**config.mk**
```make
export PLATFORM = ihp-sg13g2
export DESIGN_NAME = sr_latch_exerciser_flat
export DESIGN_NICKNAME = d
export VERILOG_FILES = /design/src/rtl/sr_latch_exerciser_if.sv /design/src/rtl/sr_latch_exerciser.sv /design/src/flat_wrapper.sv
export SDC_FILE = /design/constraint.sdc
export NUM_CORES = 1
export LEC_CHECK = 0
export BUFFER_PORTS_ARGS = -buffer_cell sg13g2_buf_4
export CORE_AREA = 35 35 134 137
export CTS_CLUSTER_SIZE = 6
export DETAILED_ROUTE_END_ITERATION = 12
export DIE_AREA = 0 0 169 172
export PLACE_DENSITY = 0.84
export SYNTH_ARGS = -nofsm -noshare
export SYNTH_HDL_FRONTEND = slang
export SYNTH_SLANG_ARGS = --single-unit
```
**constraint.sdc**
```tcl
create_clock -name clock -period 1.6 [get_ports clock]
set_clock_uncertainty 0.2 [all_clocks]
set_input_delay 0.32 -clock clock [delete_from_list [all_inputs] [get_ports clock]]
set_output_delay 0.32 -clock clock [all_outputs]
set_load 0.005 [all_outputs]
```
**src/rtl/sr_latch_exerciser_if.sv**
```systemverilog
// Bus between the SR-latch exerciser and its surroundings: run control and
// status toward the host, and s/r/q/qbar toward the latch under test.
interface sr_latch_exerciser_if #(
  parameter int CNT_W = 8
);
  logic             start;
  logic             q;
  logic             qbar;
  logic             s;
  logic             r;
  logic             busy;
  logic             done;
  logic [3:0]       step_idx;
  logic [CNT_W-1:0] pass_cnt;
  logic [CNT_W-1:0] err_cnt;
  logic [CNT_W-1:0] skip_cnt;

  modport master (
    output start, q, qbar,
    input  s, r, busy, done, step_idx, pass_cnt, err_cnt, skip_cnt
  );

  modport slave (
    input  start, q, qbar,
    output s, r, busy, done, step_idx, pass_cnt, err_cnt, skip_cnt
  );
endinterface

```
**src/rtl/sr_latch_exerciser.sv**
```systemverilog
// SR latch self-test engine: walks an 11-step s/r pattern REPEAT times,
// samples the latch outputs through a 2-flop synchronizer and tallies
// pass/error/skip results against the expected latch behaviour.
module sr_latch_exerciser #(
  parameter int HOLD_CYCLES = 10,
  parameter int REPEAT      = 20,
  parameter int CNT_W       = 8
) (
  input  logic                clock,
  input  logic                resetn,
  sr_latch_exerciser_if.slave bus
);
  localparam int HW = $clog2(HOLD_CYCLES);
  localparam int PW = $clog2(REPEAT + 1);
  localparam logic [HW-1:0] HOLD_LAST = HW'(HOLD_CYCLES - 1);
  localparam logic [PW-1:0] PASS_LAST = PW'(REPEAT - 1);

  typedef enum logic [1:0] {IDLE, INIT, STEP, DONE} state_t;

  state_t           state;
  logic [HW-1:0]    hold_cnt;
  logic [PW-1:0]    pass_num;
  logic [3:0]       step_idx;
  logic             s_q, r_q, busy_q, done_q;
  logic [CNT_W-1:0] pass_cnt, err_cnt, skip_cnt;
  logic             exp_q, exp_qb, exp_vld, prev_11;
  logic [1:0]       q_sync, qb_sync;
  logic             hold_last, last_step, last_pass, match;
  logic [3:0]       nxt_idx;
  logic [1:0]       nxt_sr;

  // Step pattern as {s,r}
  function automatic logic [1:0] pat(input logic [3:0] i);
    case (i)
      4'd0:    pat = 2'b01;
      4'd1:    pat = 2'b10;
      4'd3:    pat = 2'b11;
      4'd9:    pat = 2'b01;
      4'd10:   pat = 2'b10;
      default: pat = 2'b00;
    endcase
  endfunction

  function automatic logic [CNT_W-1:0] sat_inc(input logic [CNT_W-1:0] v);
    return (&v) ? v : v + 1'b1;
  endfunction

  assign hold_last = (hold_cnt == HOLD_LAST);
  assign last_step = (step_idx == 4'd10);
  assign last_pass = (pass_num == PASS_LAST);
  assign match     = (q_sync[1] == exp_q) && (qb_sync[1] == exp_qb);

  // Next step index and drive; INIT and the end of step 10 both lead to step 0
  always_comb begin
    nxt_idx = '0;
    if (state == STEP && !last_step) nxt_idx = step_idx + 4'd1;
    nxt_sr = pat(nxt_idx);
  end

  // Two-flop synchronizer for the asynchronous latch outputs
  always_ff @(posedge clock or negedge resetn) begin
    if (!resetn) begin
      q_sync  <= '0;
      qb_sync <= '0;
    end else begin
      q_sync  <= {q_sync[0], bus.q};
      qb_sync <= {qb_sync[0], bus.qbar};
    end
  end

  // Run sequencer: step timing, drive pattern, expectation model and tallies
  always_ff @(posedge clock or negedge resetn) begin
    if (!resetn) begin
      state    <= IDLE;
      hold_cnt <= '0;
      pass_num <= '0;
      step_idx <= '0;
      s_q      <= 1'b0;
      r_q      <= 1'b0;
      busy_q   <= 1'b0;
      done_q   <= 1'b0;
      pass_cnt <= '0;
      err_cnt  <= '0;
      skip_cnt <= '0;
      exp_q    <= 1'b0;
      exp_qb   <= 1'b0;
      exp_vld  <= 1'b0;
      prev_11  <= 1'b0;
    end else begin
      case (state)
        IDLE, DONE: if (bus.start) begin
          state    <= INIT;
          busy_q   <= 1'b1;
          done_q   <= 1'b0;
          pass_cnt <= '0;
          err_cnt  <= '0;
          skip_cnt <= '0;
          hold_cnt <= '0;
          pass_num <= '0;
          step_idx <= '0;
          s_q      <= 1'b0;
          r_q      <= 1'b0;
          exp_vld  <= 1'b0;
          prev_11  <= 1'b0;
        end
        INIT, STEP: begin
          hold_cnt <= hold_last ? '0 : hold_cnt + 1'b1;
          if (hold_last) begin
            // Last cycle of a step: exactly one tally moves
            if (state == STEP) begin
              if (!exp_vld)   skip_cnt <= sat_inc(skip_cnt);
              else if (match) pass_cnt <= sat_inc(pass_cnt);
              else            err_cnt  <= sat_inc(err_cnt);
            end
            if (state == STEP && last_step && last_pass) begin
              state    <= DONE;
              busy_q   <= 1'b0;
              done_q   <= 1'b1;
              step_idx <= '0;
              s_q      <= 1'b0;
              r_q      <= 1'b0;
            end else begin
              state      <= STEP;
              step_idx   <= nxt_idx;
              {s_q, r_q} <= nxt_sr;
              if (state == STEP && last_step) pass_num <= pass_num + 1'b1;
              // 00 keeps the old expectation only if it came from 01/10
              case (nxt_sr)
                2'b01:   {exp_q, exp_qb, exp_vld} <= 3'b011;
                2'b10:   {exp_q, exp_qb, exp_vld} <= 3'b101;
                2'b11:   {exp_q, exp_qb, exp_vld} <= 3'b001;
                default: exp_vld <= exp_vld & ~prev_11;
              endcase
              prev_11 <= &nxt_sr;
            end
          end
        end
      endcase
    end
  end

  assign bus.s        = s_q;
  assign bus.r        = r_q;
  assign bus.busy     = busy_q;
  assign bus.done     = done_q;
  assign bus.step_idx = step_idx;
  assign bus.pass_cnt = pass_cnt;
  assign bus.err_cnt  = err_cnt;
  assign bus.skip_cnt = skip_cnt;
endmodule

```
**src/flat_wrapper.sv**
```systemverilog
// flat-port wrapper written by rule: the top's interface ports become plain ports
module sr_latch_exerciser_flat 
#(
  parameter int HOLD_CYCLES = 10,
  parameter int REPEAT      = 20,
  parameter int CNT_W       = 8
)
  (clock, resetn, bus_start, bus_q, bus_qbar, bus_s, bus_r, bus_busy, bus_done, bus_step_idx, bus_pass_cnt, bus_err_cnt, bus_skip_cnt);
  sr_latch_exerciser_if #(.CNT_W(CNT_W)) bus_i ();
  input  logic clock;
  input  logic resetn;
  input wire logic [$bits(bus_i.start)-1:0] bus_start;
  input wire logic [$bits(bus_i.q)-1:0] bus_q;
  input wire logic [$bits(bus_i.qbar)-1:0] bus_qbar;
  output wire logic [$bits(bus_i.s)-1:0] bus_s;
  output wire logic [$bits(bus_i.r)-1:0] bus_r;
  output wire logic [$bits(bus_i.busy)-1:0] bus_busy;
  output wire logic [$bits(bus_i.done)-1:0] bus_done;
  output wire logic [$bits(bus_i.step_idx)-1:0] bus_step_idx;
  output wire logic [$bits(bus_i.pass_cnt)-1:0] bus_pass_cnt;
  output wire logic [$bits(bus_i.err_cnt)-1:0] bus_err_cnt;
  output wire logic [$bits(bus_i.skip_cnt)-1:0] bus_skip_cnt;
  assign bus_i.start = bus_start;
  assign bus_i.q = bus_q;
  assign bus_i.qbar = bus_qbar;
  assign bus_s = bus_i.s;
  assign bus_r = bus_i.r;
  assign bus_busy = bus_i.busy;
  assign bus_done = bus_i.done;
  assign bus_step_idx = bus_i.step_idx;
  assign bus_pass_cnt = bus_i.pass_cnt;
  assign bus_err_cnt = bus_i.err_cnt;
  assign bus_skip_cnt = bus_i.skip_cnt;
  sr_latch_exerciser #(.HOLD_CYCLES(HOLD_CYCLES), .REPEAT(REPEAT), .CNT_W(CNT_W)) u_core (.clock(clock), .resetn(resetn), .bus(bus_i));
endmodule
```
== Word-level counts from Yosys, hierarchy flattened ==
Cells that the tools add are included.

* Bits in registers: 51
* Input bits: 5
* Output and inout bits: 32

* $add $sub $neg: 6
* Eq/ne operators: 28
* Multiplexer cells: 58
* Bitwise logic cells: 3
* Reductions and logical operators: 29

{| class="wikitable"
|+ Operator list
! cell !! count
|-
| 2-to-1 mux 8 bit || 15
|-
| case mux 8 bit (2 select lines) || 3
|-
| adder 8 x 1 -> 8 bit (second input constant) || 3
|-
| AND reduction 8 bit || 3
|-
| 2-to-1 mux 4 bit || 5
|-
| 2-to-1 mux 5 bit || 4
|-
| == test 4 bit (second input constant) || 4
|-
| 2-to-1 mux 1 bit || 16
|-
| case mux 1 bit (2 select lines) || 8
|-
| case mux 4 bit (2 select lines) || 2
|-
| != test 2 bit (second input constant) || 7
|-
| != test 2 x 1 -> 1 bit (second input constant) || 6
|-
| AND reduction 4 bit || 3
|-
| AND reduction 6 bit || 2
|-
| OR reduction 2 bit || 6
|-
| case mux 5 bit (2 select lines) || 1
|-
| adder 4 x 1 -> 4 bit (second input constant) || 2
|-
| == test 2 bit (second input constant) || 4
|-
| case mux 2 bit (3 select lines) || 1
|-
| AND reduction 3 bit || 2
|-
| adder 5 x 1 -> 5 bit (second input constant) || 1
|-
| == test 5 bit (second input constant) || 1
|-
| AND reduction 5 bit || 1
|-
| == test 2 x 1 -> 1 bit (second input constant) || 2
|-
| 14 further kinds || 22
|}

== Depth between registers and ports, before layout ==
Gate-level depths: netlist (run 1).

* Word-level depth: 13
* Gate-level depth with buffers: 7
* Mapped depth without buffers: 5

== Worst setup path before layout (run 1) ==
No wires, ideal clock.

* Kind: reg2reg
* Start: register u_core.state[1]
* End: register u_core.err_cnt[3] (netlist: u_core.bus.err_cnt[3])
* Library setup time: 0.118 ns
* Data arrival time: 1.174 ns
* Path slack: 0.108 ns
* Stages on the path, launching flop included: 8
* Path buffers: 2
* Path through: dfrbpq_1 > nor2b_2 > buf_8 > nand4_1 > a221oi_1 > buf_2 > nand3_1 > mux2_1

* Word-level cells in the longest chain between the ends: 4

{| class="wikitable"
|+ Ends and longest elaborated chain
! item !! line !! text
|-
| start: declaration || sr_latch_exerciser.sv:20 || <nowiki>state_t state;</nowiki>
|-
| start signal: assignment || sr_latch_exerciser.sv:74 || <nowiki>state <= IDLE;</nowiki>
|-
| start signal: assignment || sr_latch_exerciser.sv:92 || <nowiki>state <= INIT;</nowiki>
|-
| start signal: assignment || sr_latch_exerciser.sv:116 || <nowiki>state <= DONE;</nowiki>
|-
| == test 2 x 1 -> 1 bit (tied with other cells) || sr_latch_exerciser.sv:90 || <nowiki>case (state)</nowiki>
|-
| OR reduction 2 bit || sr_latch_exerciser.sv:90 ||
|-
| != test 2 x 1 -> 1 bit (no line) or != test 2 bit (tied branches) || -- ||
|-
| AND reduction 6 bit (no line) || -- ||
|-
| end signal: assignment || sr_latch_exerciser.sv:113 || <nowiki>else err_cnt <= sat_inc(err_cnt);</nowiki>
|-
| end: declaration || sr_latch_exerciser.sv:25 || <nowiki>logic [CNT_W-1:0] pass_cnt, err_cnt, skip_cnt;</nowiki>
|}

Parallel ways exist; a longest one is shown, timed or not.
A chain may end at the register's enable or synchronous reset.

== Final worst setup path (run 1) ==
* Start: register u_core.hold_cnt[0]
* End: register u_core.pass_cnt[4] (netlist: u_core.bus.pass_cnt[4])

* Word-level cells in the longest chain between the ends: 3

{| class="wikitable"
|+ Ends and longest elaborated chain
! item !! line !! text
|-
| start: declaration || sr_latch_exerciser.sv:21 || <nowiki>logic [HW-1:0] hold_cnt;</nowiki>
|-
| start signal: assignment || sr_latch_exerciser.sv:107 || <nowiki>hold_cnt <= hold_last ? '0 : hold_cnt + 1'b1;</nowiki>
|-
| == test 4 bit || sr_latch_exerciser.sv:48 || <nowiki>assign hold_last = (hold_cnt == HOLD_LAST);</nowiki>
|-
| != test 2 x 1 -> 1 bit (no line) || -- ||
|-
| AND reduction 6 bit (no line) || -- ||
|-
| end signal: assignment || sr_latch_exerciser.sv:112 || <nowiki>else if (match) pass_cnt <= sat_inc(pass_cnt);</nowiki>
|-
| end: declaration || sr_latch_exerciser.sv:25 ||
|}

No other way between the ends.

==> flow_summary.json, run 1 <==
{
  "required_ns": 1.51,
  "crit_slowest_cell": "nor4_1",
  "crit_fanout": 7,
  "postSynthAreaPerCell_um2": 15.98,
  "grt_pass1_vias": 2419,
  "synth_top_area_share_pct": 50.11,
  "path_cells": "buf_1 -> nand2b_1 -> nor4_1 -> nand4_1 -> a21o_1 -> a21o_1",
  "routabilityCongestion": 0.4847,
  "layout_min_cycle_time_ns": 1.514,
  "drc": 0,
  "numCtsBuffers": 9,
  "worstPathBufferInverterCount": 1,
  "rsz0062_at_grt": "false",
  "drv_cap": 0,
  "finalCritPeriodShare_pct": 94.60,
  "final_cell_mix": "50 x dfrbpq_1, 45 x buf_4, 33 x o21ai_1, 29 x a21oi_1, 29 x buf_1",
  "min_path_type": "register to register",
  "multiInputGateArea_um2": 2295,
  "whs_ns": -0.002104,
  "num_antenna_cells": 0,
  "syn-instance-count": 312,
  "clockBufferDepth": 2,
  "slowest_delay_ns": 0.27,
  "synth_warnings": 1,
  "pre_cts_ws_ns": 0.05862,
  "routed_via_density": 6.508,
  "synth_area_leaders": "dfrbpq_1 50%, o21ai_1 6.0%, a21oi_1 5.3%",
  "worstPathArrival_ns": 1.43,
  "violations": "negative hold slack",
  "slew_viol_final": 0,
  "r2r-start": "u_core.hold_cnt[0]",
  "finalSetupViolations": 0,
  "cts_tree": "done",
  "die_area_um2": 29070,
  "worstSetupStartpoint": "u_core.hold_cnt[0]",
  "synth.distinct_cells": 29,
  "clock_sinks": 51,
  "synth_nets": 317,
  "area_growth_pct": 17.50,
  "syn_area_um2": 4986,
  "seq_area_um2": 2500,
  "synth_top_cell_by_area": "dfrbpq_1",
  "portBuffers": 36,
  "start_util_pct": 51.31,
  "rows": 26,
  "ctsRootBufferMaster": "buf_4",
  "ys_seq_area_share_pct": 50.11,
  "fmax_mhz": 660.7,
  "drt_wl_total_um": 9975,
  "layout_setup_ws_ns": 0.08645,
  "slew_headroom_pct": 87.64,
  "path_clk_slew_ns": 0.05,
  "final_cell_area_um2": 5859,
  "hold_viol": 1,
  "dr.first_iter.drc_count": 111,
  "p_per_area_nw_per_um2": 388.5,
  "endpoint": "u_core.bus.pass_cnt[4]",
  "grt_max_degree": 9,
  "cp_num_cells": 6,
  "final_common_cell": "dfrbpq_1",
  "nWellTaps": 0,
  "h-tree-depth": 3,
  "end_kind": "register",
  "critPathKind": "register to register",
  "insertion_delay_ns": 0.23,
  "chipWidth_um": 169,
  "ir_drop_mv": 3.343,
  "grt_pass1_wl_um": 15800,
  "tightest_slew_ns": 0.3098,
  "synth-seq-cells": 51,
  "nFillCells": 514,
  "ff2ff_setup_slack_ns": 0.09,
  "status": "finished, violations left",
  "final.setup.tns_ns": 0,
  "wl_per_cell_um": 25.84,
  "coreArea_um2": 9718,
  "place_area_um2": 5645,
  "drive_gt1_share_pct": 14.25,
  "final_core_util_pct": 60.29,
  "overflow": 0,
  "track_usage_pct": 4.628,
  "die_h_um": 172,
  "ant_nets": 0,
  "p_leak_uw": 0.2731,
  "crit_path_start_kind": "register",
  "antenna_found_initial": 0,
  "drtPass1Iterations": 4,
  "drv_fanout": 0,
  "crit_family": "simple AND/OR/NAND/NOR gates",
  "r2r-end": "u_core.bus.pass_cnt[4]",
  "reg2reg_depth": 6,
  "cp_common_cell": "a21o_1",
  "num_vias": 2512,
  "place_hpwl_um": 7979,
  "pin_count": 37,
  "nets": 388
}
-- timing repair --
action                                  4_1_cts  5_1_grt
endpoints found under the setup margin        0        9
hold buffers                                  2        0
setup buffers                                 0        1
resized for setup                             0        6
hold endpoints to repair                      2        0
-- report_power, final --
group          internal (uW)  total [uW]  switching, uW
Combinational           51.6         100           48.4
Sequential              1660        1680           21.2
Clock                    217         492            275
-- per-layer routing --
metal | vias up | GRT usage (%) | wire length, um
Metal1 | 1298 | - | -
Metal3 | 74 | 6.340 | 3901
Metal5 | - | 0 | 0
Metal2 | 1140 | 12.97 | 5756
Metal4 | 0 | 0 | 316
-- Yosys cell counts, drive strengths merged --
cell type / count
inv: 19
nor2b: 5
nand3b: 2
o21ai: 33
nand2b: 9
and3: 6
xor2: 3
or2: 4
dfrbpq: 51
or3: 1
and2: 13
nor2: 25
a221oi: 4
xnor2: 6
buf: 11
a22oi: 8
a21o: 7
nand4: 8
a21oi: 29
nor4: 3
nand3: 24
and4: 5
nand2: 20
mux2: 8
nor3: 8
-- layout make-up --
class	count	area share (%)
flip-flops and latches	51	42.68
multi-input cells	231	39.18
repair buffers	71	13.69
clock buffers	9	2.230
inverters	19	1.765
clock inverters	5	0.4645
-- worst reg2reg max path: stages, from the launching register on --
cell and delay (ns):
dfrbpq_1 0.20, buf_1 0.14, nand2b_1 0.12, nor4_1 0.27, nand4_1 0.20, a21o_1 0.16
a21o_1 0.11
-- logic make-up after synthesis --
| logic type | count (synthesis) | synth area share, % |
|---|---|---|
| and+or+nand+nor | 133 | 24.31 |
| AOI/OAI and AO/OA | 81 | 15.97 |
| DFF | 51 | 50.11 |
| buffers and inverters | 30 | 4.076 |
| xor gates and xnor gates | 9 | 2.620 |
| muxes | 8 | 2.911 |
-- worst min path at each step --
stage                                 start                 to  slack, ns  depth (start not counted)
after floorplan            u_core.q_sync[0]   u_core.q_sync[1]      -0.02                          0
after global placement    u_core.qb_sync[0]  u_core.qb_sync[1]      -0.02                          0
after detailed placement  u_core.qb_sync[0]  u_core.qb_sync[1]      -0.01                          0
after CTS                 u_core.qb_sync[0]  u_core.qb_sync[1]     0.0008                          0
after global routing      u_core.qb_sync[0]  u_core.qb_sync[1]      0.004                          0
final                     u_core.qb_sync[0]  u_core.qb_sync[1]     -0.002                          0
-- sequential cells by signal, indices dropped and copies added (netlist names) --
| register | cells |
|---|---|
| u_core.bus.busy | 1 |
| u_core.bus.done | 1 |
| u_core.bus.err_cnt | 8 |
| u_core.bus.pass_cnt | 8 |
| u_core.bus.r | 1 |
| u_core.bus.s | 1 |
| u_core.bus.skip_cnt | 8 |
| u_core.bus.step_idx | 4 |
| u_core.exp_q | 1 |
| u_core.exp_qb | 1 |
| u_core.exp_vld | 1 |
| u_core.hold_cnt | 4 |
| u_core.pass_num | 5 |
| u_core.prev_11 | 1 |
| u_core.q_sync | 2 |
| u_core.qb_sync | 2 |
| u_core.state | 2 |
-- through the flow --
step	hold slack (ns)	cells	power, uW
floorplan	-0.01642	312	1733
global placement	-0.01591	369	1799
detailed placement	-0.01351	369	1803
CTS	0.0008138	385	2287
global route	0.004088	386	2336
finish	-0.002104	386	2276
(Power assumes the default switching activity.)
==> inputs of run 2 (changes only) <==
--- a/config.mk
+++ b/config.mk
@@ -6,11 +6,11 @@
 export NUM_CORES = 1
 export LEC_CHECK = 0
 export BUFFER_PORTS_ARGS = -buffer_cell sg13g2_buf_4
-export CORE_AREA = 35 35 134 137
+export CORE_AREA = 35 35 129 132
 export CTS_CLUSTER_SIZE = 6
 export DETAILED_ROUTE_END_ITERATION = 12
-export DIE_AREA = 0 0 169 172
-export PLACE_DENSITY = 0.84
+export DIE_AREA = 0 0 164 167
+export PLACE_DENSITY = 0.88
 export SYNTH_ARGS = -nofsm -noshare
 export SYNTH_HDL_FRONTEND = slang
 export SYNTH_SLANG_ARGS = --single-unit
==> constraint.sdc (replaced) <==
create_clock -name clock -period 1.7 [get_ports clock]
set_clock_uncertainty 0.2 [all_clocks]
set_input_delay 0.34 -clock clock [delete_from_list [all_inputs] [get_ports clock]]
set_output_delay 0.34 -clock clock [all_outputs]
set_load 0.005 [all_outputs]
==> run 2 against run 1 <==
Net effect:
- the flow now finishes without violations
- clock-buffer cell count is the same
- die area shrank 5.8%
- final cell count grew 0.52%
- power shrank 5.4%
- combinational power shrank 8%
- core utilization grew 9.0 points
- largest cell class unchanged
- via count grew 0.24%
- register-to-register slack is essentially flat
- routed wire length grew 1.2%
- non-clock buffer count grew 2
- critical path depth grew 1
==> flow_summary.json, run 2 (synthesis results as in run 1) <==
{
  "status": "finished, final reports clean",
  "slew_headroom_pct": 85.95,
  "nWellTaps": 0,
  "fmax_mhz": 621.6,
  "finalCritPeriodShare_pct": 94.64,
  "finalSetupViolations": 0,
  "placed_cells": 368,
  "ctsRootBufferMaster": "buf_4",
  "routed_via_density": 6.490,
  "pre_cts_ws_ns": 0.1068,
  "min_path_type": "register to register",
  "grt_max_degree": 9,
  "chipWidth_um": 164,
  "area_growth_pct": 17.98,
  "slowest_delay_ns": 0.26,
  "num_antenna_cells": 0,
  "p_leak_uw": 0.1994,
  "rows": 24,
  "place_hpwl_um": 7804,
  "drtPass1Iterations": 4,
  "ant_nets": 0,
  "clock_sinks": 51,
  "nets": 390,
  "layout_min_cycle_time_ns": 1.609,
  "h-tree-depth": 3,
  "crit_slowest_cell": "dfrbpq_1",
  "antenna_found_initial": 0,
  "end_kind": "register",
  "die_h_um": 167,
  "coreArea_um2": 8491,
  "final.setup.tns_ns": 0,
  "cts_tree": "done",
  "die_area_um2": 27390,
  "routabilityCongestion": 0.4937,
  "tightest_slew_ns": 0.3523,
  "drv_fanout": 0,
  "grt_most_used_layer": "Metal2",
  "clockBufferDepth": 2,
  "layout_setup_ws_ns": 0.09113,
  "track_usage_pct": 5.041,
  "drv_cap": 0,
  "total_power_uw": 2153,
  "crit_path_start_kind": "register",
  "num_vias": 2518,
  "drt_wl_total_um": 10090,
  "path_clk_slew_ns": 0.05,
  "start_util_pct": 58.72,
  "critPathKind": "register to register",
  "grt_pass1_wl_um": 16080,
  "grtUsagemetal4_pct": 0,
  "dr.first_iter.drc_count": 179,
  "required_ns": 1.61,
  "path_cells": "nor2b_2 -> nand4_1 -> a221oi_1 -> buf_2 -> buf_1 -> nand3_1 -> nand2b_1",
  "drc": 0,
  "finalNonFillerCells": 388,
  "ir_drop_mv": 3.824,
  "hold_viol": 0,
  "rsz0062_at_grt": "false",
  "worstPathArrival_ns": 1.52,
  "reg.largest.list": "u_core.bus.err_cnt: 8 flops, u_core.bus.pass_cnt: 8 flops, u_core.bus.skip_cnt: 8 flops",
  "insertion_delay_ns": 0.23,
  "wl_per_cell_um": 26.01,
  "overflow": 0,
  "grt_use_metal3_pct": 6.928,
  "grt_pass1_vias": 2500,
  "crit_fanout": 8,
  "numCtsBuffers": 9,
  "use_metal2_pct": 13.90,
  "p_per_area_nw_per_um2": 365.9,
  "portBuffers": 36,
  "final_common_cell": "dfrbpq_1",
  "drive_gt1_share_pct": 13.40,
  "final_cell_mix": "51 x dfrbpq_1, 45 x buf_4, 33 x o21ai_1, 29 x a21oi_1, 29 x buf_1",
  "nFillCells": 397,
  "pin_count": 37,
  "slew_viol_final": 0
}
run 2: changes by cell type in the layout (fill, tap and decap cells not counted):
cell,before,now
dlygate4sd3_1,2,4
dfrbpq_1,50,51
dfrbpq_2,1,0
nor2_1,23,24
nor2_2,2,1
nor2b_1,2,3
nor2b_2,3,2
run 2: worst paths after layout:
path | slack (ns) | cells after the start | from | end
min in group asynchronous | 0.11 | 1 | resetn | u_core.pass_num[3]
max reg2reg | 0.09 | 7 | u_core.hold_cnt[0] | u_core.bus.err_cnt[1]
min | 0.09 | 2 | u_core.bus.s | u_core.bus.s
min reg2reg | 0.09 | 2 | u_core.bus.s | u_core.bus.s
max | 0.09 | 7 | u_core.hold_cnt[0] | u_core.bus.err_cnt[1]
max in group asynchronous | 0.80 | 3 | resetn | u_core.bus.pass_cnt[1]
run 2: worst max-delay path, delay by kind of cell, from the launching register on:
kind / cells / cell delay [ns]
DFF: 1 / 0.26
buffers and inverters: 2 / 0.27
and+or+nand+nor: 4 / 0.55
AOI/OAI and AO/OA: 1 / 0.20
run 2: where the power goes:
part           internal, uW  switching (uW)
Combinational          50.0            42.3
Clock                   204             269
Sequential             1560            22.3
Total                  1820             334
run 2: repair_timing:
action                                 CTS  global route
endpoints found under the hold margin    4             0
hold buffers                             4             0
setup buffers                            0             2
gates resized for setup                  0             2
setup endpoints to repair                0             2
run 2: routing by layer:
metal   wire, um  share of wire, %  vias up
Metal2      5817                58     1147
Metal4       368               3.6        0
Metal1         -                 -     1293
Metal5         0                 0        -
Metal3      3906                39       78
run 2: cell type report:
type | count | area [um2] | share of cell area, %
Sequential cell | 51 | 2498 | 42.47
Clock inverter | 5 | 27.22 | 0.4627
Timing Repair Buffer | 73 | 834.6 | 14.19
Multi-Input combinational cell | 231 | 2288 | 38.90
Inverter | 19 | 103.4 | 1.758
Clock buffer | 9 | 130.6 | 2.221
run 2: per-stage QoR:
step | hold WS, ns | utilization (%) | cell area (um2)
2_1_floorplan | -0.01642 | - | 4986
3_3_place_gp | -0.01574 | 66.39 | 5637
3_5_place_dp | -0.01578 | 66.39 | 5637
4_1_cts | 0.09322 | 69.02 | 5861
5_1_grt | 0.08659 | 69.27 | 5882
6_report | 0.08943 | 69.27 | 5882
==> inputs of run 3 (changes only) <==
--- a/config.mk
+++ b/config.mk
@@ -6,11 +6,13 @@
 export NUM_CORES = 1
 export LEC_CHECK = 0
 export BUFFER_PORTS_ARGS = -buffer_cell sg13g2_buf_4
-export CORE_AREA = 35 35 129 132
+export CELL_PAD_IN_SITES_DETAIL_PLACEMENT = 1
+export CELL_PAD_IN_SITES_GLOBAL_PLACEMENT = 1
+export CORE_AREA = 35 35 141 144
 export CTS_CLUSTER_SIZE = 6
 export DETAILED_ROUTE_END_ITERATION = 12
-export DIE_AREA = 0 0 164 167
-export PLACE_DENSITY = 0.88
+export DIE_AREA = 0 0 176 179
+export PLACE_DENSITY = 0.86
 export SYNTH_ARGS = -nofsm -noshare
 export SYNTH_HDL_FRONTEND = slang
 export SYNTH_SLANG_ARGS = --single-unit
==> constraint.sdc (replaced) <==
create_clock -name clock -period 1.8 [get_ports clock]
set_clock_uncertainty 0.2 [all_clocks]
set_input_delay 0.36 -clock clock [delete_from_list [all_inputs] [get_ports clock]]
set_output_delay 0.36 -clock clock [all_outputs]
set_load 0.005 [all_outputs]
==> run 3 against run 2 <==
Net effect:
- routed wire length increased by 8.7%
- final area decreased by 0.49%
- final cell count shrank 0.52%
- largest cell class unchanged
==> flow_summary.json, run 3 (synthesis results as in run 1) <==
{
  "status": "finished, final reports clean",
  "crit_path_start_kind": "register",
  "ctsRootBufferMaster": "buf_4",
  "drt_wl_total_um": 10970,
  "r2r-end": "u_core.pass_num[4]",
  "drive_gt1_share_pct": 12.95,
  "total_power_uw": 2030,
  "dr.first_iter.drc_count": 121,
  "end_kind": "register",
  "pin_count": 37,
  "hold_viol": 0,
  "clockBufferDepth": 2,
  "p_per_area_nw_per_um2": 346.8,
  "crit_slowest_cell": "dfrbpq_1",
  "rsz0062_at_grt": "false",
  "tightest_slew_ns": 0.3164,
  "start_util_pct": 44.61,
  "final_common_cell": "dfrbpq_1",
  "area_growth_pct": 17.39,
  "grt_max_degree": 9,
  "seq_area_um2": 2498,
  "nets": 388,
  "portBuffers": 36,
  "finalCritPeriodShare_pct": 92.51,
  "chipWidth_um": 176,
  "routabilityCongestion": 0.4865,
  "critPathKind": "register to register",
  "multiInputGateArea_um2": 2284,
  "grt_pass1_vias": 2539,
  "die_area_um2": 31500,
  "overflow": 0,
  "numCtsBuffers": 9,
  "grt_pass1_wl_um": 17260,
  "fmax_mhz": 600.6,
  "slowest_delay_ns": 0.25,
  "place_hpwl_um": 8592,
  "slew_viol_final": 0,
  "ant_nets": 0,
  "r2r-start": "u_core.state[1]",
  "crit_family": "simple AND/OR/NAND/NOR gates",
  "slew_headroom_pct": 87.38,
  "layout_min_cycle_time_ns": 1.665,
  "routed_via_density": 6.280,
  "finalSetupViolations": 0,
  "final_cell_mix": "51 x dfrbpq_1, 45 x buf_4, 33 x o21ai_1, 29 x a21oi_1, 29 x buf_1",
  "die_h_um": 179,
  "reg.largest.list": "u_core.bus.err_cnt: 8 flops, u_core.bus.pass_cnt: 8 flops, u_core.bus.skip_cnt: 8 flops",
  "coreArea_um2": 11180,
  "drv_cap": 0,
  "rows": 28,
  "crit_fanout": 8,
  "antenna_found_initial": 0,
  "path_clk_slew_ns": 0.05,
  "worstPathBufferInverterCount": 2,
  "drv_fanout": 0,
  "worstSetupStartpoint": "u_core.state[1]",
  "final.setup.tns_ns": 0,
  "h-tree-depth": 3,
  "ff2ff_setup_slack_ns": 0.13,
  "reg2reg_depth": 7,
  "track_usage_pct": 4.741,
  "insertion_delay_ns": 0.23,
  "nFillCells": 787,
  "drc": 0,
  "num_vias": 2424,
  "hold_depth": 0,
  "cts-resized-gates": 0,
  "nWellTaps": 0,
  "min_path_type": "register to register",
  "path_cells": "nor2b_2 -> buf_1 -> and4_1 -> a22oi_1 -> buf_1 -> a21o_1 -> a21oi_1",
  "p_leak_uw": 0.3193,
  "cp_common_cell": "buf_1",
  "whs_ns": 0.002281,
  "ir_drop_mv": 3.436,
  "cts_tree": "done",
  "wl_per_cell_um": 28.42,
  "min_to": "u_core.q_sync[1]",
  "clock_sinks": 51,
  "num_antenna_cells": 0,
  "required_ns": 1.71,
  "worstPathArrival_ns": 1.58,
  "drtPass1Iterations": 4,
  "hp-start": "u_core.q_sync[0]"
}
## run 3: cell count changes in the layout (fill, tap and decap cells not counted), sizes merged
cell,previous run,this run
dlygate4sd3,4,3
buf,78,77
## run 3: timing repair
item / in CTS / in global routing
setup endpoints to repair: 0 / 4
setup buffers: 0 / 1
hold buffers: 1 / 2
hold endpoints to repair: 1 / 2
## run 3: stage by stage
stage	area [um2]	utilization [%]	instances	setup WS [ns]
after floorplan	4986	-	312	0.3085
after global placement	5637	50.44	368	0.1791
after detailed placement	5637	50.44	368	0.1502
after CTS	5812	52.00	383	0.1279
after global routing	5853	52.37	386	0.02758
final	5853	52.37	386	0.1349
## run 3: how the worst max path moves through the flow
| stage | to | cells past startpoint |
|---|---|---|
| after floorplan | u_core.bus.err_cnt[3] | 7 |
| after detailed placement | u_core.bus.err_cnt[1] | 6 |
| final | u_core.pass_num[4] | 7 |
| after global placement | u_core.pass_num[4] | 7 |
| after CTS | u_core.bus.err_cnt[1] | 6 |
| after global routing | u_core.pass_num[1] | 7 |
## run 3: layout make-up
cell class | count | share of cell area [%]
clock buffers | 9 | 2.232
inverters | 19 | 1.767
flip-flops and latches | 51 | 42.68
repair buffers | 71 | 13.83
clock inverters | 5 | 0.4650
multi-input cells | 231 | 39.03
## run 3: report_power, final
part	total, uW	internal (uW)	switching, uW
clock network	443	193	250
registers	1500	1480	21.6
logic	87.3	46.6	40.7
total	2030	1720	313
## run 3: layer usage
metal	global-route usage [%]	part of all wire (%)	wire, um
Metal3	6.716	39	4242
Metal5	0	0.027	3
Metal4	0.02834	1.9	205
Metal2	12.95	59	6517
